This run uses the ASAP7 PDK with modified .lib files. The gates' delay, capacitance and power values were changed, so the results differ from those of the original ASAP7. The other PDK files (.lef, .gds, wire RC) are unchanged.

[config.mk]
export PLATFORM = asap7
export DESIGN_NAME = adder11_rr_sched
export DESIGN_NICKNAME = d
export VERILOG_FILES = /design/src/rtl/adder11_rr_sched_pkg.sv /design/src/rtl/adder11.sv /design/src/rtl/adder11_rr_sched_rr_arbiter.sv /design/src/rtl/adder11_rr_sched.sv
export SDC_FILE = /design/constraint.sdc
export NUM_CORES = 1
export LEC_CHECK = 0
export ABC_AREA = 1
export BUFFER_PORTS_ARGS = -buffer_cell BUFx2_ASAP7_75t_R
export CAP_MARGIN = 0
export CORE_UTILIZATION = 49
export CORNER = TC
export DETAILED_ROUTE_END_ITERATION = 10
export PLACE_DENSITY = 0.79
export SYNTH_ARGS = -nofsm -noshare
export SYNTH_HDL_FRONTEND = slang
export SYNTH_SLANG_ARGS = --single-unit
export TC_NLDM_LIB_FILES = /design/modified/asap7sc7p5t_AO_RVT_TT_nldm_211120.lib /design/modified/asap7sc7p5t_INVBUF_RVT_TT_nldm_220122.lib /design/modified/asap7sc7p5t_OA_RVT_TT_nldm_211120.lib /design/modified/asap7sc7p5t_SIMPLE_RVT_TT_nldm_211120.lib /design/modified/asap7sc7p5t_SEQ_RVT_TT_nldm_220123.lib
[constraint.sdc]
# times in ps, capacitances in fF
create_clock -name clk -period 370 [get_ports clk]
set_input_delay 37 -clock clk [delete_from_list [all_inputs] [get_ports clk]]
set_output_delay 37 -clock clk [all_outputs]
set_load 1 [all_outputs]
[src/rtl/adder11_rr_sched_pkg.sv]
// Shared widths and FSM encoding for the
// round-robin adder11 scheduler.
package adder11_rr_sched_pkg;

  localparam int ADD_W = 11;
  localparam int SUM_W = 12;

  typedef enum logic [1:0] {
    IDLE = 2'd0,
    ADD  = 2'd1,
    RESP = 2'd2
  } state_t;

endpackage

[src/rtl/adder11.sv]
// 11-bit ripple-carry adder with carry-out
// as bit 11 of the sum.
module adder11 (
  input  logic [10:0] a,
  input  logic [10:0] b,
  output logic [11:0] sum
);

  logic [11:0] c;

  assign c[0] = 1'b0;

  for (genvar i = 0; i < 11; i++) begin : g_fa
    assign sum[i]   = a[i] ^ b[i] ^ c[i];
    assign c[i + 1] = (a[i] & b[i])
                    | (c[i] & (a[i] ^ b[i]));
  end

  assign sum[11] = c[11];

endmodule

[src/rtl/adder11_rr_sched_rr_arbiter.sv]
// Combinational round-robin arbiter: first valid
// requester at or after rr_ptr wins.
module rr_arbiter #(
  parameter int N_REQ = 4,
  parameter int ID_W  = 2
) (
  input  logic [N_REQ-1:0] req_valid,
  input  logic [ID_W-1:0]  rr_ptr,
  output logic [N_REQ-1:0] grant,
  output logic [ID_W-1:0]  grant_id,
  output logic             grant_vld
);

  // Scan from farthest to nearest so the nearest valid wins.
  always_comb begin
    grant    = '0;
    grant_id = '0;
    for (int k = N_REQ - 1; k >= 0; k--) begin
      if (req_valid[(int'(rr_ptr) + k) % N_REQ]) begin
        grant = '0;
        grant[(int'(rr_ptr) + k) % N_REQ] = 1'b1;
        grant_id = ID_W'((int'(rr_ptr) + k) % N_REQ);
      end
    end
  end

  assign grant_vld = |req_valid;

endmodule

[src/rtl/adder11_rr_sched.sv]
// Shares one adder11 among N_REQ requesters with
// round-robin arbitration and a 3-state FSM.
module adder11_rr_sched
  import adder11_rr_sched_pkg::*;
#(
  parameter int N_REQ = 4,
  parameter int ID_W  = 2
) (
  input  logic                   clk,
  input  logic                   rst,
  input  logic [N_REQ-1:0]       req_valid,
  output logic [N_REQ-1:0]       req_ready,
  input  logic [N_REQ*ADD_W-1:0] req_a,
  input  logic [N_REQ*ADD_W-1:0] req_b,
  output logic                   rsp_valid,
  input  logic                   rsp_ready,
  output logic [ID_W-1:0]        rsp_id,
  output logic [SUM_W-1:0]       rsp_sum
);

  state_t             state;
  state_t             state_nx;
  logic [ID_W-1:0]    rr_ptr;
  logic [ID_W-1:0]    op_id;
  logic [ADD_W-1:0]   op_a;
  logic [ADD_W-1:0]   op_b;
  logic [SUM_W-1:0]   sum;
  logic [N_REQ-1:0]   gnt;
  logic [ID_W-1:0]    gnt_id;
  logic               gnt_vld;
  logic               accept;

  rr_arbiter #(
    .N_REQ (N_REQ),
    .ID_W  (ID_W)
  ) u_arb (
    .req_valid (req_valid),
    .rr_ptr    (rr_ptr),
    .grant     (gnt),
    .grant_id  (gnt_id),
    .grant_vld (gnt_vld)
  );

  adder11 u_add (
    .a   (op_a),
    .b   (op_b),
    .sum (sum)
  );

  // Next state, request acceptance and ready decode.
  always_comb begin
    state_nx  = state;
    req_ready = '0;
    accept    = 1'b0;
    unique case (state)
      IDLE: begin
        if (!rst && gnt_vld) begin
          req_ready = gnt;
          accept    = 1'b1;
          state_nx  = ADD;
        end
      end
      ADD:  state_nx = RESP;
      RESP: if (rsp_ready) state_nx = IDLE;
      default: state_nx = IDLE;
    endcase
  end

  // State, operand, result and pointer registers.
  always_ff @(posedge clk) begin
    if (rst) begin
      state     <= IDLE;
      rr_ptr    <= '0;
      op_id     <= '0;
      op_a      <= '0;
      op_b      <= '0;
      rsp_id    <= '0;
      rsp_sum   <= '0;
      rsp_valid <= 1'b0;
    end else begin
      state <= state_nx;
      if (accept) begin
        op_id <= gnt_id;
        op_a  <= req_a[gnt_id*ADD_W +: ADD_W];
        op_b  <= req_b[gnt_id*ADD_W +: ADD_W];
      end
      if (state == ADD) begin
        rsp_sum   <= sum;
        rsp_id    <= op_id;
        rsp_valid <= 1'b1;
      end
      if (state == RESP && rsp_ready) begin
        rsp_valid <= 1'b0;
        rr_ptr    <= (rsp_id == ID_W'(N_REQ - 1))
                   ? '0 : rsp_id + ID_W'(1);
      end
    end
  end

endmodule

[asap7_excerpts/config.mk]
# Excerpt of asap7/config.mk
# The design's config.mk overrides what is set with ?=.
export DONT_USE_CELLS          = *x1p*_ASAP7* *xp*_ASAP7*
export DONT_USE_CELLS          += SDF* ICG*
export PLACE_DENSITY ?= 0.60
export MIN_ROUTING_LAYER       ?= M2
export MIN_CLK_ROUTING_LAYER   ?= M4
export MAX_ROUTING_LAYER       ?= M7
[asap7_excerpts/tech.lef]
# Excerpt of asap7/lef/asap7_tech_1x_201209.lef
LAYER M1
  TYPE ROUTING ;
  DIRECTION VERTICAL ;
  PITCH 0.036 ;
  WIDTH 0.018 ;
END M1
LAYER M2
  TYPE ROUTING ;
  DIRECTION HORIZONTAL ;
  WIDTH 0.018 ;
  PITCH 0.045 0.036 ;
END M2
LAYER M3
  TYPE ROUTING ;
  DIRECTION VERTICAL ;
  PITCH 0.036 ;
  WIDTH 0.018 ;
END M3
LAYER M4
  TYPE ROUTING ;
  DIRECTION HORIZONTAL ;
  PITCH 0.048 ;
  WIDTH 0.024 ;
END M4
LAYER M5
  TYPE ROUTING ;
  DIRECTION VERTICAL ;
  PITCH 0.048 ;
  WIDTH 0.024 ;
END M5
LAYER M6
  TYPE ROUTING ;
  DIRECTION HORIZONTAL ;
  PITCH 0.064 ;
  WIDTH 0.032 ;
END M6
LAYER M7
  TYPE ROUTING ;
  DIRECTION VERTICAL ;
  PITCH 0.064 ;
  WIDTH 0.032 ;
  TYPE ROUTING ;
  DIRECTION VERTICAL ;
END M7
# Excerpt of asap7/lef/asap7sc7p5t_28_R_1x_220121a.lef
SITE asap7sc7p5t
  CLASS CORE ;
  SIZE 0.054 BY 0.270 ;
END asap7sc7p5t
[asap7_excerpts/setRC.tcl]
# Excerpt of asap7/setRC.tcl
# Resistance in kohm and capacitance in fF, per um of wire. Final timing uses extracted values instead.
set_layer_rc -layer M2 -resistance 4.62311E-02 -capacitance 1.84542E-01
set_layer_rc -layer M3 -resistance 3.63251E-02 -capacitance 1.53955E-01
set_layer_rc -layer M4 -resistance 2.03083E-02 -capacitance 1.89434E-01
set_layer_rc -layer M5 -resistance 1.93005E-02 -capacitance 1.71593E-01
set_layer_rc -layer M6 -resistance 1.18619E-02 -capacitance 1.76146E-01
set_layer_rc -layer M7 -resistance 1.25311E-02 -capacitance 1.47030E-01
set_wire_rc -signal -resistance 3.23151E-02 -capacitance 1.73323E-01
set_wire_rc -clock -resistance 5.13971E-02 -capacitance 1.44549E-01
[asap7_excerpts/modified/cells.lib]
/* Modified .lib (not the original ASAP7 values) */
/* Excerpt of the modified library that the flow read. It holds, for a selection of cell families,
   the type with the most total area after synthesis (run 1). Some cells of the worst setup path
   after layout (run 1) are included. Delay tables are given for some arcs of that path, cut to the
   rows and columns near its slews and loads. Of an arc's conditions, only those that set its delay
   on the path are kept. The other tables are samples, cut to their first index points. All files
   have the units and conditions of the first. Everything else is left out. */
/* /design/modified/asap7sc7p5t_AO_RVT_TT_nldm_211120.lib (modified) */
library (asap7sc7p5t_AO_RVT_TT_nldm_211120) {
  delay_model : table_lookup;
  capacitive_load_unit (1,ff);
  leakage_power_unit : "1pW";
  time_unit : "1ps";
  voltage_unit : "1V";
  nom_voltage : 0.7;
  lu_table_template (delay_template_7x7_x1) {
    variable_1 : input_net_transition;
    variable_2 : total_output_net_capacitance;
  }
  power_lut_template (power_template_7x7_x1) {
    variable_1 : input_transition_time;
    variable_2 : total_output_net_capacitance;
  }
  cell (AOI21x1_ASAP7_75t_R) {
    area : 0.11664;
    leakage_power () {
      value : 192.978;
    }
    pin (Y) {
      direction : output;
      function : "(!A1 * !B) + (!A2 * !B)";
      timing () {
        related_pin : "B";
        timing_sense : negative_unate;
        timing_type : combinational;
        when : "(A1 * !A2)";
        cell_rise (delay_template_7x7_x1) {
          index_1 ("5, 10");
          index_2 ("0.36, 0.72, 1.44");
          values ( \
            "6.51347, 7.60431, 9.74558", \
            "7.62548, 8.69803, 10.8781" \
          );
        }
      }
      internal_power () {
        related_pin : "B";
        when : "(!A1 * !A2)";
        rise_power (power_template_7x7_x1) {
          index_1 ("5, 10, 20");
          index_2 ("0.36, 0.72");
          values ( \
            "0.220682, 0.224115", \
            "0.215683, 0.219954", \
            "0.215455, 0.215402" \
          );
        }
      }
    }
    pin (A1) {
      direction : input;
      capacitance : 1.00127;
    }
    pin (A2) {
      direction : input;
      capacitance : 0.86696;
    }
    pin (B) {
      direction : input;
      capacitance : 1.02093;
    }
  }
}
/* /design/modified/asap7sc7p5t_INVBUF_RVT_TT_nldm_220122.lib (modified) */
library (asap7sc7p5t_INVBUF_RVT_TT_nldm_211120) {
  lu_table_template (delay_template_7x7_x1) {
    variable_1 : input_net_transition;
    variable_2 : total_output_net_capacitance;
  }
  power_lut_template (power_template_7x7_x1) {
    variable_1 : input_transition_time;
    variable_2 : total_output_net_capacitance;
  }
  cell (BUFx2_ASAP7_75t_R) {
    area : 0.0729;
    leakage_power () {
      value : 160.983;
    }
    pin (Y) {
      direction : output;
      function : "A";
      timing () {
        related_pin : "A";
        timing_sense : positive_unate;
        timing_type : combinational;
        cell_rise (delay_template_7x7_x1) {
          index_1 ("5, 10");
          index_2 ("1.44, 2.88, 5.76");
          values ( \
            "12.3402, 14.7562, 19.1099", \
            "13.6355, 16.0008, 20.4342" \
          );
        }
      }
    }
    pin (A) {
      direction : input;
      capacitance : 0.390024;
    }
  }
  cell (INVx1_ASAP7_75t_R) {
    area : 0.04374;
    leakage_power () {
      value : 63.4369;
    }
    pin (Y) {
      direction : output;
      function : "!A";
      timing () {
        related_pin : "A";
        timing_sense : negative_unate;
        timing_type : combinational;
        cell_fall (delay_template_7x7_x1) {
          index_1 ("20, 40");
          index_2 ("0.72, 1.44");
          values ( \
            "10.5103, 13.9093", \
            "13.7998, 18.5355" \
          );
        }
      }
      internal_power () {
        related_pin : "A";
        rise_power (power_template_7x7_x1) {
          index_1 ("5, 10, 20");
          index_2 ("0.72, 1.44");
          values ( \
            "0.0984766, 0.101053", \
            "0.094152, 0.0965828", \
            "0.0926356, 0.0941722" \
          );
        }
      }
    }
    pin (A) {
      direction : input;
      capacitance : 0.613729;
    }
  }
}
/* /design/modified/asap7sc7p5t_OA_RVT_TT_nldm_211120.lib (modified) */
library (asap7sc7p5t_OA_RVT_TT_nldm_211120) {
  lu_table_template (delay_template_7x7_x1) {
    variable_1 : input_net_transition;
    variable_2 : total_output_net_capacitance;
  }
  cell (OAI21x1_ASAP7_75t_R) {
    area : 0.11664;
    leakage_power () {
      value : 189.115;
    }
    pin (Y) {
      direction : output;
      function : "(!A1 * !A2) + (!B)";
      timing () {
        related_pin : "A1";
        timing_sense : negative_unate;
        timing_type : combinational;
        cell_rise (delay_template_7x7_x1) {
          index_1 ("5, 10, 20");
          index_2 ("0.72, 1.44");
          values ( \
            "8.3686, 10.6769", \
            "9.59737, 11.9289", \
            "12.1461, 14.5986" \
          );
        }
      }
    }
    pin (A1) {
      direction : input;
      capacitance : 0.8343;
    }
    pin (A2) {
      direction : input;
      capacitance : 0.714373;
    }
    pin (B) {
      direction : input;
      capacitance : 0.938018;
    }
  }
}
/* /design/modified/asap7sc7p5t_SIMPLE_RVT_TT_nldm_211120.lib (modified) */
library (asap7sc7p5t_SIMPLE_RVT_TT_nldm_211120) {
  lu_table_template (delay_template_7x7_x1) {
    variable_1 : input_net_transition;
    variable_2 : total_output_net_capacitance;
  }
  cell (AND2x2_ASAP7_75t_R) {
    area : 0.08748;
    leakage_power () {
      value : 185.735;
    }
    pin (Y) {
      direction : output;
      function : "(A * B)";
      timing () {
        related_pin : "A";
        timing_sense : positive_unate;
        timing_type : combinational;
        cell_rise (delay_template_7x7_x1) {
          index_1 ("5, 10");
          index_2 ("1.44, 2.88, 5.76");
          values ( \
            "17.8557, 21.1482, 26.8688", \
            "18.9687, 22.2513, 27.9939" \
          );
        }
      }
    }
    pin (A) {
      direction : input;
      capacitance : 0.367328;
    }
    pin (B) {
      direction : input;
      capacitance : 0.400005;
    }
  }
  cell (FAx1_ASAP7_75t_R) {
    area : 0.20412;
    leakage_power () {
      value : 224.92;
    }
    pin (CON) {
      direction : output;
      function : "(!A * !B) + (!A * !CI) + (!B * !CI)";
    }
    pin (SN) {
      direction : output;
      function : "(A * B * !CI) + (A * !B * CI) + (!A * B * CI) + (!A * !B * !CI)";
      timing () {
        related_pin : "CI";
        timing_sense : positive_unate;
        timing_type : combinational;
        when : "(!A * B)";
        cell_fall (delay_template_7x7_x1) {
          index_1 ("10, 20");
          index_2 ("0.72, 1.44, 2.88");
          values ( \
            "30.0373, 40.9361, 62.4128", \
            "32.3262, 43.2113, 64.9768" \
          );
        }
      }
    }
    pin (A) {
      direction : input;
      capacitance : 1.35195;
    }
    pin (B) {
      direction : input;
      capacitance : 1.47757;
    }
    pin (CI) {
      direction : input;
      capacitance : 1.1059;
    }
  }
  cell (NAND2x1_ASAP7_75t_R) {
    area : 0.08748;
    leakage_power () {
      value : 124.993;
    }
    pin (Y) {
      direction : output;
      function : "(!A) + (!B)";
      timing () {
        related_pin : "A";
        timing_sense : negative_unate;
        timing_type : combinational;
        cell_rise (delay_template_7x7_x1) {
          index_1 ("5, 10");
          index_2 ("0.72, 1.44, 2.88");
          values ( \
            "9.75447, 12.5408, 17.9754", \
            "11.3669, 14.2448, 19.6612" \
          );
        }
      }
    }
    pin (A) {
      direction : input;
      capacitance : 0.70303;
    }
    pin (B) {
      direction : input;
      capacitance : 0.703135;
    }
  }
  cell (NOR2x1_ASAP7_75t_R) {
    area : 0.08748;
    leakage_power () {
      value : 70.574;
    }
    pin (Y) {
      direction : output;
      function : "(!A * !B)";
      timing () {
        related_pin : "A";
        timing_sense : negative_unate;
        timing_type : combinational;
        cell_fall (delay_template_7x7_x1) {
          index_1 ("10, 20");
          index_2 ("0.72, 1.44");
          values ( \
            "13.204, 16.3161", \
            "17.2129, 20.6978" \
          );
        }
      }
    }
    pin (A) {
      direction : input;
      capacitance : 0.851156;
    }
    pin (B) {
      direction : input;
      capacitance : 0.864603;
    }
  }
  cell (OR3x1_ASAP7_75t_R) {
    area : 0.08748;
    leakage_power () {
      value : 147.192;
    }
    pin (Y) {
      direction : output;
      function : "(A) + (B) + (C)";
      timing () {
        related_pin : "A";
        timing_sense : positive_unate;
        timing_type : combinational;
        cell_rise (delay_template_7x7_x1) {
          index_1 ("5, 10, 20");
          index_2 ("0.72, 1.44");
          values ( \
            "11.8412, 14.5648", \
            "13.3326, 16.0511", \
            "15.8913, 18.6164" \
          );
        }
      }
    }
    pin (A) {
      direction : input;
      capacitance : 0.532358;
    }
    pin (B) {
      direction : input;
      capacitance : 0.497756;
    }
    pin (C) {
      direction : input;
      capacitance : 0.498013;
    }
  }
  cell (XNOR2x2_ASAP7_75t_R) {
    area : 0.16038;
    leakage_power () {
      value : 335.883;
    }
    pin (Y) {
      direction : output;
      function : "(A * B) + (!A * !B)";
      timing () {
        related_pin : "A";
        timing_sense : positive_unate;
        timing_type : combinational;
        when : "B";
        cell_rise (delay_template_7x7_x1) {
          index_1 ("5, 10");
          index_2 ("1.44, 2.88");
          values ( \
            "27.9301, 32.6437", \
            "29.4028, 34.1157" \
          );
        }
      }
    }
    pin (A) {
      direction : input;
      capacitance : 0.982382;
    }
    pin (B) {
      direction : input;
      capacitance : 0.949751;
    }
  }
}
/* /design/modified/asap7sc7p5t_SEQ_RVT_TT_nldm_220123.lib (modified) */
library (asap7sc7p5t_SEQ_RVT_TT_nldm_220123) {
  lu_table_template (delay_template_7x7) {
    variable_1 : input_net_transition;
    variable_2 : total_output_net_capacitance;
  }
  power_lut_template (passive_power_template_7x1) {
    variable_1 : input_transition_time;
  }
  cell (DFFHQNx1_ASAP7_75t_R) {
    area : 0.2916;
    leakage_power () {
      value : 351.498;
    }
    pin (QN) {
      direction : output;
      function : "IQN";
      timing () {
        related_pin : "CLK";
        timing_sense : non_unate;
        timing_type : rising_edge;
        cell_rise (delay_template_7x7) {
          index_1 ("20, 40");
          index_2 ("0.72, 1.44, 2.88");
          values ( \
            "36.8274, 40.2921, 45.9275", \
            "40.662, 44.1282, 49.7677" \
          );
        }
      }
    }
    pin (CLK) {
      direction : input;
      capacitance : 0.512715;
      internal_power () {
        when : "(!D * !QN)";
        fall_power (passive_power_template_7x1) {
          index_1 ("5, 10");
          values ( \
            "0.401686, 0.399284" \
          );
        }
      }
    }
    pin (D) {
      direction : input;
      capacitance : 0.603528;
    }
    ff (IQN,IQNN) {
      clocked_on : "CLK";
      next_state : "!D";
    }
  }
}
(results with the modified .lib)
# [After elaboration in Yosys (flattened, before gate mapping)]
# Index checks and enable logic that the tools add are counted.
[classes] add_sub_neg=4 mul=1 order_cmp=8 eq_ne=5 shifts=2 mux=35 bitwise=55 n_reduce_logical=14
[op_table] cell="$shiftx A44 B7 Y11" count=2
[op_table] cell="$mux W4" count=6
[op_table] cell="$and A1 B1 Y1" count=21
[op_table] cell="$xor A1 B1 Y1" count=21
[op_table] cell="$mux W2" count=7
[op_table] cell="$mux W1" count=13
[op_table] cell="$lt A3 B4 Y1 const B" count=3
[op_table] cell="$or A1 B1 Y1" count=10
[op_table] cell="$ge A3 B1 Y1 const B" count=3
[op_table] cell="$bmux W1 S2" count=4
[op_table] cell="$demux W1 S2" count=4
[op_table] cell="$reduce_or A2 Y1" count=4
[op_table] cell="$logic_and A1 B1 Y1" count=6
[op_table] cell="$mul A2 B4 Y6 const B" count=1
[op_table] cell="$pmux W2 S3" count=1
[op_table] cell="$add A2 B1 Y2 const B" count=2
[op_table] cell="$add A2 B2 Y2 const B" count=2
[op_table] cell="$eq A2 B2 Y1 const B" count=2
[op_table] cell="$ne A2 B2 Y1 const B" count=2
[op_table] cell="$reduce_or A4 Y1" count=1
[op_table] cell="$and A1 B1 Y1 const A" count=3
[op_table] cell="$lt A2 B3 Y1 const B" count=1
[op_table] cell="$eq A2 B1 Y1 const B" count=1
[op_table] cell="$ge A2 B1 Y1 const B" count=1
[op_table] cell="other kinds (3)" count=3
[totals] regBits=43 input_bits=95 output_inout_bits=19 elab_cells=132

# [Logic depth before layout (Yosys ltp)]
# Gate-level depths: netlist (run 1).
[depth] ltp_word=21 mapped_depth=22 mapped_depth_nobuf=22

# [Cells and area by module]
# Synthesis (run 1) repeated with hierarchy kept, for this count alone.
[hier_totals] cells_unflattened=524 hier_area_um2=55.025
[modules_own_cells] module="adder11_rr_sched" n_inst=1 cells_per_inst=423 area_per_inst_um2=44.367 seq_area_each_um2=12.539
[modules_own_cells] module="rr_arbiter" n_inst=1 cells_per_inst=65 area_per_inst_um2=7.217 seq_area_each_um2=0.000
[modules_own_cells] module="adder11" n_inst=1 cells_per_inst=36 area_per_inst_um2=3.441 seq_area_each_um2=0.000

# [Worst setup path before layout (run 1)]
# Ideal clock, no wire load.
[synth_timing] path_kind="register to register" from="reg op_a[0]" to="reg rsp_sum[10]" setup_time_ps=14.4 arrival_ps=384.2 t_required_ps=355.6 setup_slack_ps=-28.5 stages_incl_launch_ff=23 path_buffers=0 period_less_slack_ps=398.5 path_cell_list="DFFHQNx1 NOR2x1 FAx1 INVx1 FAx1 INVx1 FAx1 INVx1 FAx1 INVx1 FAx1 INVx1 FAx1 INVx1 FAx1 INVx1 FAx1 INVx1 FAx1 INVx1 FAx1 AO21x1 AOI21x1"
[synth_between] elab_chain_len=20
[synth_rtl] item="start: declaration" line="adder11_rr_sched.sv:25" text="logic [ADD_W-1:0] op_a;"
[synth_rtl] item="start signal: assignment" line="adder11_rr_sched.sv:84" text="op_a <= req_a[gnt_id*ADD_W +: ADD_W];"
[synth_rtl] item="$and A1 B1 Y1" line="adder11.sv:15" text="assign c[i + 1] = (a[i] & b[i])"
[synth_rtl] item="$and A1 B1 Y1" line="adder11.sv:16" text="| (c[i] & (a[i] ^ b[i]));"
[synth_rtl] item="$or A1 B1 Y1" line="adder11.sv:16"
[synth_rtl] item="$and A1 B1 Y1" line="adder11.sv:16"
[synth_rtl] item="$or A1 B1 Y1" line="adder11.sv:16"
[synth_rtl] item="$and A1 B1 Y1" line="adder11.sv:16"
[synth_rtl] item="$or A1 B1 Y1" line="adder11.sv:16"
[synth_rtl] item="$and A1 B1 Y1" line="adder11.sv:16"
[synth_rtl] item="(+4 left out)"
[synth_rtl] item="$or A1 B1 Y1" line="adder11.sv:16"
[synth_rtl] item="$and A1 B1 Y1" line="adder11.sv:16"
[synth_rtl] item="$or A1 B1 Y1" line="adder11.sv:16"
[synth_rtl] item="$and A1 B1 Y1" line="adder11.sv:16"
[synth_rtl] item="$or A1 B1 Y1" line="adder11.sv:16"
[synth_rtl] item="$and A1 B1 Y1" line="adder11.sv:16"
[synth_rtl] item="$or A1 B1 Y1" line="adder11.sv:16"
[synth_rtl] item="$xor A1 B1 Y1" line="adder11.sv:14" text="assign sum[i] = a[i] ^ b[i] ^ c[i];"
[synth_rtl] item="end signal: assignment" line="adder11_rr_sched.sv:88" text="rsp_sum <= sum;"
[synth_rtl] item="end: declaration" line="adder11_rr_sched.sv:18" text="output logic [SUM_W-1:0] rsp_sum"
# No other way between the ends.
# A chain may end at the register's enable or synchronous reset.

# [Worst setup path after layout (run 1)]
# Ends and elaborated chain as after synthesis.

# [Cells and area after synthesis (run 1), for the excerpt's cell types]
[synth_cells_by_type] cell_type="DFFHQNx1" count=43 area_um2=12.539
[synth_cells_by_type] cell_type="AOI21x1" count=98 area_um2=11.431
[synth_cells_by_type] cell_type="INVx1" count=103 area_um2=4.505
[synth_cells_by_type] cell_type="OAI21x1" count=37 area_um2=4.316
[synth_cells_by_type] cell_type="FAx1" count=10 area_um2=2.041
[synth_cells_by_type] cell_type="NAND2x1" count=20 area_um2=1.750
[synth_cells_by_type] cell_type="BUFx2" count=22 area_um2=1.604
[synth_cells_by_type] cell_type="NOR2x1" count=16 area_um2=1.400
[synth_cells_by_type] cell_type="AND2x2" count=9 area_um2=0.787
[synth_cells_by_type] cell_type="OR3x1" count=2 area_um2=0.175
[synth_cells_by_type] cell_type="XNOR2x2" count=1 area_um2=0.160
[synth_cells_by_type] cell_type="other types (20)" count=94 area_um2=10.512
[synth_cells_by_type] cell_type="all cells" count=455 area_um2=51.220

# [Cell delays on the worst setup path of the routed design (run 1)]
# Loads are pin plus wire capacitance. Wire resistance can move a delay away from a plain table lookup.
[layout_launch] path_kind="register to register" launch_clock_arrival_ps=37.2
[layout_path_arcs] cell_type="DFFHQNx1" arc="CLK -> QN" edges="rise -> rise" input_wire_delay_ps=0.0 in_slew_ps=28.6 fanout=2 output_load_fF=1.44 cell_delay_ps=41.9
[layout_path_arcs] cell_type="NOR2x1" arc="A -> Y" edges="rise -> fall" input_wire_delay_ps=0.1 in_slew_ps=17.5 fanout=1 output_load_fF=1.29 cell_delay_ps=18.9
[layout_path_arcs] cell_type="FAx1" arc="CI -> CON" edges="fall -> rise" input_wire_delay_ps=0.1 in_slew_ps=19.7 fanout=1 output_load_fF=0.78 cell_delay_ps=18.6
[layout_path_arcs] cell_type="INVx1" arc="A -> Y" edges="rise -> fall" input_wire_delay_ps=0.1 in_slew_ps=28.3 fanout=1 output_load_fF=1.34 cell_delay_ps=15.2
[layout_path_arcs] cell_type="FAx1" arc="CI -> CON" edges="fall -> rise" input_wire_delay_ps=0.2 in_slew_ps=16.7 fanout=1 output_load_fF=0.65 cell_delay_ps=17.0
[layout_path_arcs] cell_type="INVx1" arc="A -> Y" edges="rise -> fall" input_wire_delay_ps=0.0 in_slew_ps=26.7 fanout=1 output_load_fF=1.20 cell_delay_ps=14.1
[layout_path_arcs] cell_type="FAx1" arc="CI -> CON" edges="fall -> rise" input_wire_delay_ps=0.1 in_slew_ps=15.3 fanout=1 output_load_fF=0.68 cell_delay_ps=16.9
[layout_path_arcs] cell_type="INVx1" arc="A -> Y" edges="rise -> fall" input_wire_delay_ps=0.0 in_slew_ps=26.8 fanout=1 output_load_fF=1.15 cell_delay_ps=13.9
[layout_path_arcs] cell_type="FAx1" arc="CI -> CON" edges="fall -> rise" input_wire_delay_ps=0.1 in_slew_ps=14.9 fanout=1 output_load_fF=0.65 cell_delay_ps=16.6
[layout_path_arcs] cell_type="INVx1" arc="A -> Y" edges="rise -> fall" input_wire_delay_ps=0.0 in_slew_ps=26.5 fanout=1 output_load_fF=1.26 cell_delay_ps=14.4
[layout_path_arcs] cell_type="FAx1" arc="CI -> CON" edges="fall -> rise" input_wire_delay_ps=0.1 in_slew_ps=15.7 fanout=1 output_load_fF=0.65 cell_delay_ps=16.8
[layout_path_arcs] cell_type="INVx1" arc="A -> Y" edges="rise -> fall" input_wire_delay_ps=0.0 in_slew_ps=26.5 fanout=1 output_load_fF=1.22 cell_delay_ps=14.2
[layout_path_arcs] cell_type="FAx1" arc="CI -> CON" edges="fall -> rise" input_wire_delay_ps=0.1 in_slew_ps=15.3 fanout=1 output_load_fF=0.67 cell_delay_ps=16.8
[layout_path_arcs] cell_type="INVx1" arc="A -> Y" edges="rise -> fall" input_wire_delay_ps=0.0 in_slew_ps=26.7 fanout=1 output_load_fF=1.19 cell_delay_ps=14.1
[layout_path_arcs] cell_type="FAx1" arc="CI -> CON" edges="fall -> rise" input_wire_delay_ps=0.1 in_slew_ps=15.2 fanout=1 output_load_fF=0.70 cell_delay_ps=17.0
[layout_path_arcs] cell_type="INVx1" arc="A -> Y" edges="rise -> fall" input_wire_delay_ps=0.0 in_slew_ps=27.0 fanout=1 output_load_fF=1.15 cell_delay_ps=13.9
[layout_path_arcs] cell_type="FAx1" arc="CI -> CON" edges="fall -> rise" input_wire_delay_ps=0.1 in_slew_ps=15.0 fanout=1 output_load_fF=0.65 cell_delay_ps=16.6
[layout_path_arcs] cell_type="INVx1" arc="A -> Y" edges="rise -> fall" input_wire_delay_ps=0.0 in_slew_ps=26.5 fanout=1 output_load_fF=1.22 cell_delay_ps=14.2
[layout_path_arcs] cell_type="FAx1" arc="CI -> CON" edges="fall -> rise" input_wire_delay_ps=0.1 in_slew_ps=15.3 fanout=1 output_load_fF=0.66 cell_delay_ps=16.7
[layout_path_arcs] cell_type="INVx1" arc="A -> Y" edges="rise -> fall" input_wire_delay_ps=0.0 in_slew_ps=26.9 fanout=1 output_load_fF=1.26 cell_delay_ps=14.5
[layout_path_arcs] cell_type="FAx1" arc="CI -> SN" edges="fall -> fall" input_wire_delay_ps=0.1 in_slew_ps=15.7 fanout=1 output_load_fF=0.73 cell_delay_ps=31.4
[layout_path_arcs] cell_type="AO21x1" arc="A2 -> Y" edges="fall -> fall" input_wire_delay_ps=0.1 in_slew_ps=21.3 fanout=1 output_load_fF=1.04 cell_delay_ps=18.5
[layout_path_arcs] cell_type="AOI21x1" arc="B -> Y" edges="fall -> rise" input_wire_delay_ps=0.0 in_slew_ps=9.6 fanout=1 output_load_fF=0.69 cell_delay_ps=8.5
[layout_path_end] arrival_ps=439.4 t_required_ps=397.0 setup_slack_ps=-42.3

(results with the modified .lib)
==> impl_results.md, run 1 <==
* Outcome: finished with violations
* Failing checks: setup timing
* Clock share of power at 0.208
* Yosys reg bits at 43
* Max_slew headroom at 0.564
* Crit. Startpoint: op_a[0]
* Post-synthesis net count at 560
* Fillers at approximately 550
* Worst Hold Launch: req_b[36]
* Rows at 37
* # H-tree levels at 2
* DRC violations left at 0
* Worst-Margin Slew at 139 ps
* Final Skew at 4.16 ps
* Synthesized area at around 50 sq um
* Root Driver: BUFx2
* Post_cts resized at 0
* Hold Fails Final Rpt at 0
* Clk buf depth at 2
* Post-synth top area share at 0.245
* Crit start category: register
* Starting DRT DRC Count at 69
* Net Sw Power at ~160 uW
* Slowest-stage cell, CP: DFFHQNx1
* Final core occ at 0.597
* Synth Instances at 455
* Switching Fraction at 0.433
* Clk pin slew, worst setup/hold paths at about 30 ps
* WL per Instance at around 1.7 microns
* Final net count at about 660
* Hold EP: op_b[3]
* Minimum clock period at around 410 ps
* RSZ-0062 raised after global routing: yes
* HPWL Detailed at around 880 microns
* Mean Syn Cell Area at approximately 0.11 sq um
* Fin Hold WS at approximately 11 ps
* Pin count of the biggest net entering global routing at 32
* Post-synthesis sequential area ratio at 0.245
* LEAKAGE at 0.0663 uW
* CP delay by family, top: adder cells
* Multi-input logic area at 30.5 sq um
* Hold path cells at 3
* Arrival time of the worst setup path at between 400 and 500 ps
* Total CTS buffers at 5
* Combinational fraction of design power at 0.450
* Worst setup margin at -42.3 ps
* Critical Path RT at 397 ps
* Clk sinks at between 40 and 50
* Routed vias at between 3000 and 4000
* # IOs at between 100 and 150
* Critical path class: reg -> reg
* Syn. warnings at 1
* First-pass GRT wire length at approximately 1.7 mm
* Hold Buf Count CTS at 0
* Ranking of synthesized cells by area: DFFHQNx1 (24%), AOI21x1 (22%), INVx1 (8.8%)
* Via density at between 6 and 7
* Sequential Area at ~13 sq um
* Die Span Y at 12.2 microns
* Synth unique cells at 31
* Peak supply drop at 2.55 mV
* GP Congestion at around 0.57
* Syn-to-layout area delta at 18.2%
* Worst skew pair latency at approximately 38 ps
* Setup slack, reg-to-reg at -42 ps
* Worst R2R Start: op_a[0]
* Antenna-violating nets left at 0
* Final Slew Violations at 0
* Antenna diode count at 0
* DRT Pass-1 Iters at 2
* Internal power at about 200 uW
* Total grt overflow at 0
* Crit-path max cell delay at approximately 42 ps
* Max Cap Violations at 0
* Initial Util at 0.505
* Power Density at around 6000 mW/mm^2
* Biggest area consumer among synthesized cells: DFFHQNx1
* Endpoint type of the worst setup path: register
* Port bufs at 113
* Buffers & Inverters on Critical Path at 9
* Die ar. at approximately 150 sq um
* Share of cells above drive strength 1 at 0.323
* RR Endpoint: rsp_sum[10]
* CTS tree: built
* Core footprint at 101 sq um
* Vias in the first global route at ~4000
* R2r worst-path depth at 22
* All-Layer GR Usage at 0.0880
* Hold Crit Class: in -> reg
* Setup-failing EPs final at 3
* Fin crit share at 1.11
* Flop pwr share at 0.342
* Total Routed Length at about 1.0 mm
* Post-CTS Setup Inserts at 0
* Fmax at ~2400 MHz
* Stages on the worst setup path at 22
* Die width at about 12 microns
* Worst path cell trace: NOR2x1, FAx1, INVx1, FAx1, INVx1, FAx1, INVx1, FAx1, INVx1, FAx1, INVx1, FAx1, INVx1, FAx1, INVx1, FAx1, INVx1, FAx1, INVx1, FAx1, AO21x1, AOI21x1
* Crit Path Max Fanout at 2
* Cell mode on critical path: FAx1
[registers in the layout, summed over array words and instances (netlist names)]
name	count
rr_ptr	2
op_id	2
state	2
rsp_valid	1
rsp_id	2
op_b	11
rsp_sum	12
op_a	11
[metrics by stage]
step	std cells	cell area, sq um	setup WS, ps	power, uW	TNS, ps
finish	629	60.5	-42.3	363	-70.6
global route	629	60.5	-68.0	379	-140
CTS	629	60.5	-46.0	364	-79.5
detailed placement	621	59.6	-43.4	292	-67.9
floorplan	455	51.2	-28.5	261	-31.2
global placement	621	59.6	-32.5	290	-41.0
[power groups by stage]
stage	Clock, uW	Combinational [uW]	Sequential [uW]
2_1_floorplan	0	135	126
4_1_cts	75.8	164	124
6_report	75.4	163	124
3_5_place_dp	0	164	128
3_3_place_gp	0	162	128
5_1_grt	80.7	174	125
[routing by layer]
layer	up-vias	track usage	wire length [microns]
M7	-	0	0
M6	0	0	0
M5	0	0.0318	65
M4	62	0.0331	112
M3	226	0.168	480
M2	2033	0.199	387
M1	1618	-	-
[final cells by class]
class | count | area share
Sequential cell | 43 | 0.207
Inverter | 108 | 0.0809
Multi-Input combinational cell | 270 | 0.504
Clock buffer | 8 | 0.0152
Timing Repair Buffer | 126 | 0.157
Tap cell | 74 | 0.0357
[synthesized netlist by cell type, drive strengths merged]
cell / count
INV: 108
NAND2: 30
OA211: 3
FA: 10
AOI211: 2
OR4: 1
XOR2: 1
OR3: 2
AND4: 1
AOI21: 98
OAI21: 37
AO21: 33
BUF: 34
DFFHQN: 43
OAI22: 5
XNOR2: 1
AND3: 1
AND2: 9
OA21: 16
AOI22: 3
NAND3: 1
NOR2: 16
[tightest hold or removal path: stages]
cell and delay, ps:
BUFx2 11, AOI21x1 8, AOI21x1 6
[cell usage in the layout, fill, tap and decap left out, types with 3 or more instances in the layout]
cell type and n:
BUFx2 118, INVx1 103, AOI21x1 98, DFFHQNx1 43
OAI21x1 37, AO21x1 33, NAND2x1 20, NOR2x1 16
OA21x2 16, BUFx3 11, NAND2x2 10, FAx1 10
AND2x2 9, OAI22x1 5, AOI22x1 3, OA211x2 3
[how the worst max path moves through the flow]
stage | slack [ps] | to
after floorplan | -29 | rsp_sum[10]
after global placement | -32 | rsp_sum[10]
after detailed placement | -43 | rsp_sum[10]
after CTS | -46 | rsp_sum[10]
after global routing | -68 | rsp_sum[10]
final | -42 | rsp_sum[10]
[cell families (layout without fill, tap and decap cells)]
logic type / count (synthesis) / in the layout / synth area share
AOI/OAI and AO/OA: 197 / 197 / 0.432
buffers and inverters: 142 / 242 / 0.159
and+or+nand+nor: 61 / 61 / 0.118
DFF: 43 / 43 / 0.245
adders and majority gates: 10 / 10 / 0.0399
xor gates and xnor gates: 2 / 2 / 0.00626
Power figures use the tool's default switching activity.
==> run 2: changes to the inputs <==
Settings changed: CORE_UTILIZATION 49 to 50, CTS_BUF_LIST set to BUFx2_ASAP7_75t_R, PLACE_DENSITY 0.79 to 0.78.
Clock period 370 ps to 480 ps, I/O delays scaled along.
(results with the modified .lib)
==> run 2 against run 1 <==
  * The flow now finishes without violations
  * Die area fell by 1.7%
  * Sequential power fell by 22%
  * Via count fell by 2.5%
  * Final area fell by 2.0%
==> impl_results.md, run 2 (synthesis results as in run 1) <==
* Die width at approximately 12 microns
* Final net count at 650
* Hold Buf Count CTS at 0
* RSZ-0062 raised after global routing: no
* Worst-Margin Slew at between 100 and 150 ps
* Final Slew Violations at 0
* All-Layer GR Usage at 0.0860
* Max_slew headroom at 0.565
* GP Congestion at 0.573
* Antenna-violating nets left at 0
* Syn-to-layout area delta at 15.9%
* WL per Instance at about 1.6 microns
* Final Skew at roughly 4 ps
* Total grt overflow at 0
* Power Density at ~4500 mW/mm^2
* Largest register FFs at 12
* Crit-path max cell delay at 48 ps
* Antenna diode count at 0
* DRC violations left at 0
* Buffers & Inverters on Critical Path at 9
* Most common cell after layout, fill and taps aside: BUFx2
* CP delay by family, top: adder cells
* Crit Path Max Fanout at 3
* Internal power at about 140 uW
* Vias in the first global route at 3919
* Placed cell count at 612
* Hold Fails Final Rpt at 0
* Endpoint type of the worst setup path: register
* Clk pin slew, worst setup/hold paths at roughly 31 ps
* Critical Path RT at slightly above 500 ps
* Worst skew pair latency at between 30 and 40 ps
* DRT Pass-1 Iters at 4
* Flop pwr share at 0.366
* Post_cts resized at 0
* Switching Fraction at 0.463
* Die ar. at 147 sq um
* Port bufs at around 110
* Peak supply drop at 2.34 mV
* Hold Crit Class: in -> reg
* Fmax at 2400 MHz
* Fin crit share at 0.867
* Combinational fraction of design power at 0.458
* Net Sw Power at 122 uW
* HPWL Detailed at approximately 840 microns
* Max Cap Violations at 0
* Total Routed Length at roughly 1.0 mm
* Core footprint at about 100 sq um
* Setup-failing EPs final at 0
* # IOs at around 110
* Clk buf depth at 2
* Crit start category: register
* Worst path cell trace: NOR2x1, FAx1, INVx1, FAx1, INVx1, FAx1, INVx1, FAx1, INVx1, FAx1, INVx1, FAx1, INVx1, FAx1, INVx1, FAx1, INVx1, FAx1, INVx1, FAx1, AO21x1, AOI21x1
* Routed vias at between 3000 and 4000
* Via density at approximately 6.2
* CTS tree: built
* Initial Util at 0.510
* Clk sinks at between 40 and 50
* Rows at 37
* Die Span Y at about 12 microns
* Starting DRT DRC Count at roughly 110
* Total CTS buffers at 5
* Arrival time of the worst setup path at between 400 and 500 ps
* Setup TNS at 0 ps
* WL M4 at 110 microns
* Outcome: finished clean
* LEAKAGE at around 0.064 uW
* Post-CTS Setup Inserts at 0
* M2 WL at ~380 microns
* M3 wire len at ~460 microns
* Minimum clock period at ~420 ps
* Pin count of the biggest net entering global routing at 49
* First-pass GRT wire length at 1.70 mm
* Critical path class: reg -> reg
* Regs by FF count: rsp_sum (12), op_a (11), op_b (11)
* Root Driver: BUFx2
* Biggest register: rsp_sum
* Total power draw at 264 uW
* Commonest non-fill, non-tap cells in the layout: BUFx2 (118), INVx1 (103), AOI21x1 (98)
* Share of cells above drive strength 1 at 0.311
* # H-tree levels at 2
* Slowest-stage cell, CP: DFFHQNx1
* Final std cells w/o fill at 620
* Cell mode on critical path: FAx1
* Clock share of power at 0.176
## run 2: worst paths after layout
kind,start,end,slack [ps],depth (start not counted)
min reg2reg,rsp_sum[9],rsp_sum[9],35,1
max,op_a[0],rsp_sum[10],64,22
min,req_b[35],op_b[2],21,3
max reg2reg,op_a[0],rsp_sum[10],64,22
## run 2: through the flow
stage | utilization | hold slack, ps | instance area [sq um] | worst slack (ps)
floorplan | - | 35.1 | 51.2 | 81.5
global placement | 0.586 | 36.0 | 58.8 | 71.6
detailed placement | 0.586 | 36.4 | 58.8 | 63.8
CTS | 0.591 | 20.6 | 59.3 | 61.6
global route | 0.591 | 19.2 | 59.3 | 39.8
finish | 0.591 | 21.3 | 59.3 | 64.1
## run 2: power by group through the flow
stage | sequential (uW) | combinational (uW) | clock [uW]
after floorplan | 97.4 | 104 | 0
after global placement | 99.8 | 120 | 0
after detailed placement | 100 | 122 | 0
after CTS | 96.8 | 122 | 46.7
after global routing | 97.5 | 129 | 50.0
final | 96.7 | 121 | 46.5
## run 2: per-layer routing
| layer | track usage | part of all wire |
|---|---|---|
| M2 | 0.198 | 0.37 |
| M3 | 0.161 | 0.46 |
| M4 | 0.0312 | 0.11 |
| M5 | 0.0334 | 0.063 |
| M6 | 0 | 0 |
| M7 | 0 | 0 |
## run 2: worst register-to-register path: cells and delay by family, from the launching register on
family | cells | stage delay, ps
AND/OR/NAND/NOR | 1 | 22
flip-flops | 1 | 48
AO/OA/AOI/OAI | 2 | 27
adder cells (fa/ha/maj) | 10 | 182
buffers and inverters | 9 | 126
## run 2: area by class of cell
cell class	count	area, sq um
inverter	108	4.90
multi-input combinational	270	30.5
clock buffer	5	0.365
sequential	43	12.5
timing repair buffer	117	8.65
clock inverter	3	0.219
tap	74	2.16
fill	580	41.0
==> run 3: changes to the inputs <==
Clock period 480 ps to 460 ps, I/O delays scaled along.
(results with the modified .lib)
==> run 3 against run 2 <==
  * Global-route usage is 0.13 points higher
  * Highest routed layer unchanged
  * Fmax shrank 0.83%
  * Combinational power increased by 6%
==> impl_results.md, run 3 (synthesis results as in run 1) <==
* Outcome: finished clean
* Sequential Area at between 10 and 15 sq um
* CP delay by family, top: adder cells
* Fillers at about 580
* Worst Hold Launch: req_b[35]
* Crit-path max cell delay at 47 ps
* Core footprint at between 100 and 150 sq um
* Final Slew Violations at 0
* First-pass GRT wire length at between 1.5 and 2 mm
* GP Congestion at around 0.58
* Critical path class: reg -> reg
* Multi-input logic area at between 30 and 40 sq um
* Worst-Margin Slew at around 140 ps
* HPWL Detailed at 873 microns
* # IOs at 114
* Total CTS buffers at 5
* Clk pin slew, worst setup/hold paths at approximately 29 ps
* Die width at 12.1 microns
* Largest register FFs at 12
* Place WS at 39.5 ps
* Hold path cells at 3
* Regs by FF count: rsp_sum (12), op_a (11), op_b (11)
* WL per Instance at between 1.5 and 2 microns
* Crit start category: register
* Syn-to-layout area delta at 15.9%
* Arrival time of the worst setup path at roughly 450 ps
* Total Routed Length at between 1 and 1.5 mm
* Root Driver: BUFx2
* Cell mode on critical path: FAx1
* Busiest grt layer: M2
* Antenna diode count at 0
* Critical Path RT at between 400 and 500 ps
* Hold Buf Count CTS at 0
* Most common cell after layout, fill and taps aside: BUFx2
* Crit Path Max Fanout at 3
* Worst setup margin at approximately 41 ps
* Antenna-violating nets left at 0
* Fmax at about 2400 MHz
* Routed vias at ~3900
* R2r worst-path depth at 22
* M4 usage at 0.0312
* Max_slew headroom at 0.569
* Commonest non-fill, non-tap cells in the layout: BUFx2 (118), INVx1 (105), AOI21x1 (98)
* Minimum clock period at approximately 420 ps
* Fin crit share at 0.912
* Starting DRT DRC Count at 51
* All-Layer GR Usage at 0.0873
* Setup TNS at 0 ps
* CTS tree: built
* Buffers & Inverters on Critical Path at 9
* Peak supply drop at roughly 2.2 mV
* Setup slack, reg-to-reg at slightly above 40 ps
* DRC violations left at 0
* Post_cts resized at 0
* Power Density at around 4600 mW/mm^2
* Hold Crit Class: in -> reg
* RR Endpoint: rsp_sum[10]
* Die Span Y at 12.1 microns
* Hold EP: op_b[2]
* Total grt overflow at 0
* M2 usage at 0.197
* Port bufs at between 100 and 150
* Rows at 37
* Pin count of the biggest net entering global routing at 33
* Initial Util at 0.510
* RSZ-0062 raised after global routing: no
* # H-tree levels at 2
* Clk sinks at between 40 and 50
* Clk buf depth at 2
* Share of cells above drive strength 1 at 0.308
* Worst skew pair latency at ~38 ps
* Max Cap Violations at 0
* Biggest register: rsp_sum
* Via density at between 6 and 7
* Worst R2R Start: op_a[0]
* Vias in the first global route at between 4000 and 5000
* Worst path cell trace: NOR2x1, FAx1, INVx1, FAx1, INVx1, FAx1, INVx1, FAx1, INVx1, FAx1, INVx1, FAx1, INVx1, FAx1, INVx1, FAx1, INVx1, FAx1, INVx1, FAx1, AO21x1, AOI21x1
* Hold Fails Final Rpt at 0
* DRT Pass-1 Iters at 4
* Final net count at 650
* Final Skew at around 3.6 ps
* Post-CTS Setup Inserts at 0
* Setup-failing EPs final at 0
* Slowest-stage cell, CP: DFFHQNx1
* Endpoint type of the worst setup path: register
* LEAKAGE at approximately 0.064 uW
* Die ar. at around 150 sq um
* M3 global-route usage at 0.166
run 3: changes by cell type in the layout (fill, tap and decap cells not counted):
| cell | before | now |
|---|---|---|
| INVx2 | 3 | 2 |
| INVx1 | 103 | 105 |
| BUFx3 | 3 | 2 |
| INVx4 | 2 | 1 |
| BUFx6f | 1 | 2 |
run 3: report_power, final:
| group | internal, uW | total (uW) | switching (uW) |
|---|---|---|---|
| Clock | 9.29 | 45.4 | 36.1 |
| Combinational | 47.3 | 128 | 80.4 |
| Sequential | 91.4 | 101 | 9.43 |
| Total | 148 | 274 | 126 |
run 3: per-stage QoR:
step	total power (uW)	cells	area [sq um]	utilization	hold slack, ps
floorplan	210	455	51.2	-	35.1
global placement	231	612	58.8	0.586	36.0
detailed placement	233	612	58.8	0.586	36.4
CTS	275	620	59.3	0.591	20.5
global route	287	620	59.3	0.591	19.0
finish	274	620	59.3	0.591	20.3
run 3: worst max-delay path by stage:
stage | from | to | slack [ps] | cells past startpoint
after floorplan | op_a[0] | rsp_sum[10] | 61 | 22
after global placement | op_a[0] | rsp_sum[10] | 52 | 22
after detailed placement | op_a[0] | rsp_sum[10] | 39 | 22
after CTS | op_a[0] | rsp_sum[10] | 38 | 22
after global routing | op_a[0] | rsp_sum[10] | 14 | 22
final | op_a[0] | rsp_sum[10] | 41 | 22
run 3: per-layer routing:
layer / part of all wire / wire [microns]
M2: 0.37 / 381
M3: 0.46 / 470
M4: 0.10 / 108
M5: 0.066 / 68
M6: 0 / 0
M7: 0 / 0
run 3: area by class of cell:
| cell class | instances | share of cell area |
|---|---|---|
| clock buffer | 5 | 0.00614 |
| clock inverter | 3 | 0.00270 |
| inverter | 108 | 0.0826 |
| multi-input combinational | 270 | 0.514 |
| sequential | 43 | 0.211 |
| tap | 74 | 0.0364 |
| timing repair buffer | 117 | 0.147 |
run 3: worst register-to-register path, stage delays in order, from the launching register on:
cell and delay, ps:
DFFHQNx1 47, NOR2x1 22, FAx1 19, INVx1 15, FAx1 17, INVx1 14
FAx1 17, INVx1 14, FAx1 17, INVx1 14, FAx1 17, INVx1 15
FAx1 17, INVx1 14, FAx1 17, INVx1 14, FAx1 17, INVx1 14
FAx1 17, INVx1 14, FAx1 30, AO21x1 19, AOI21x1 9
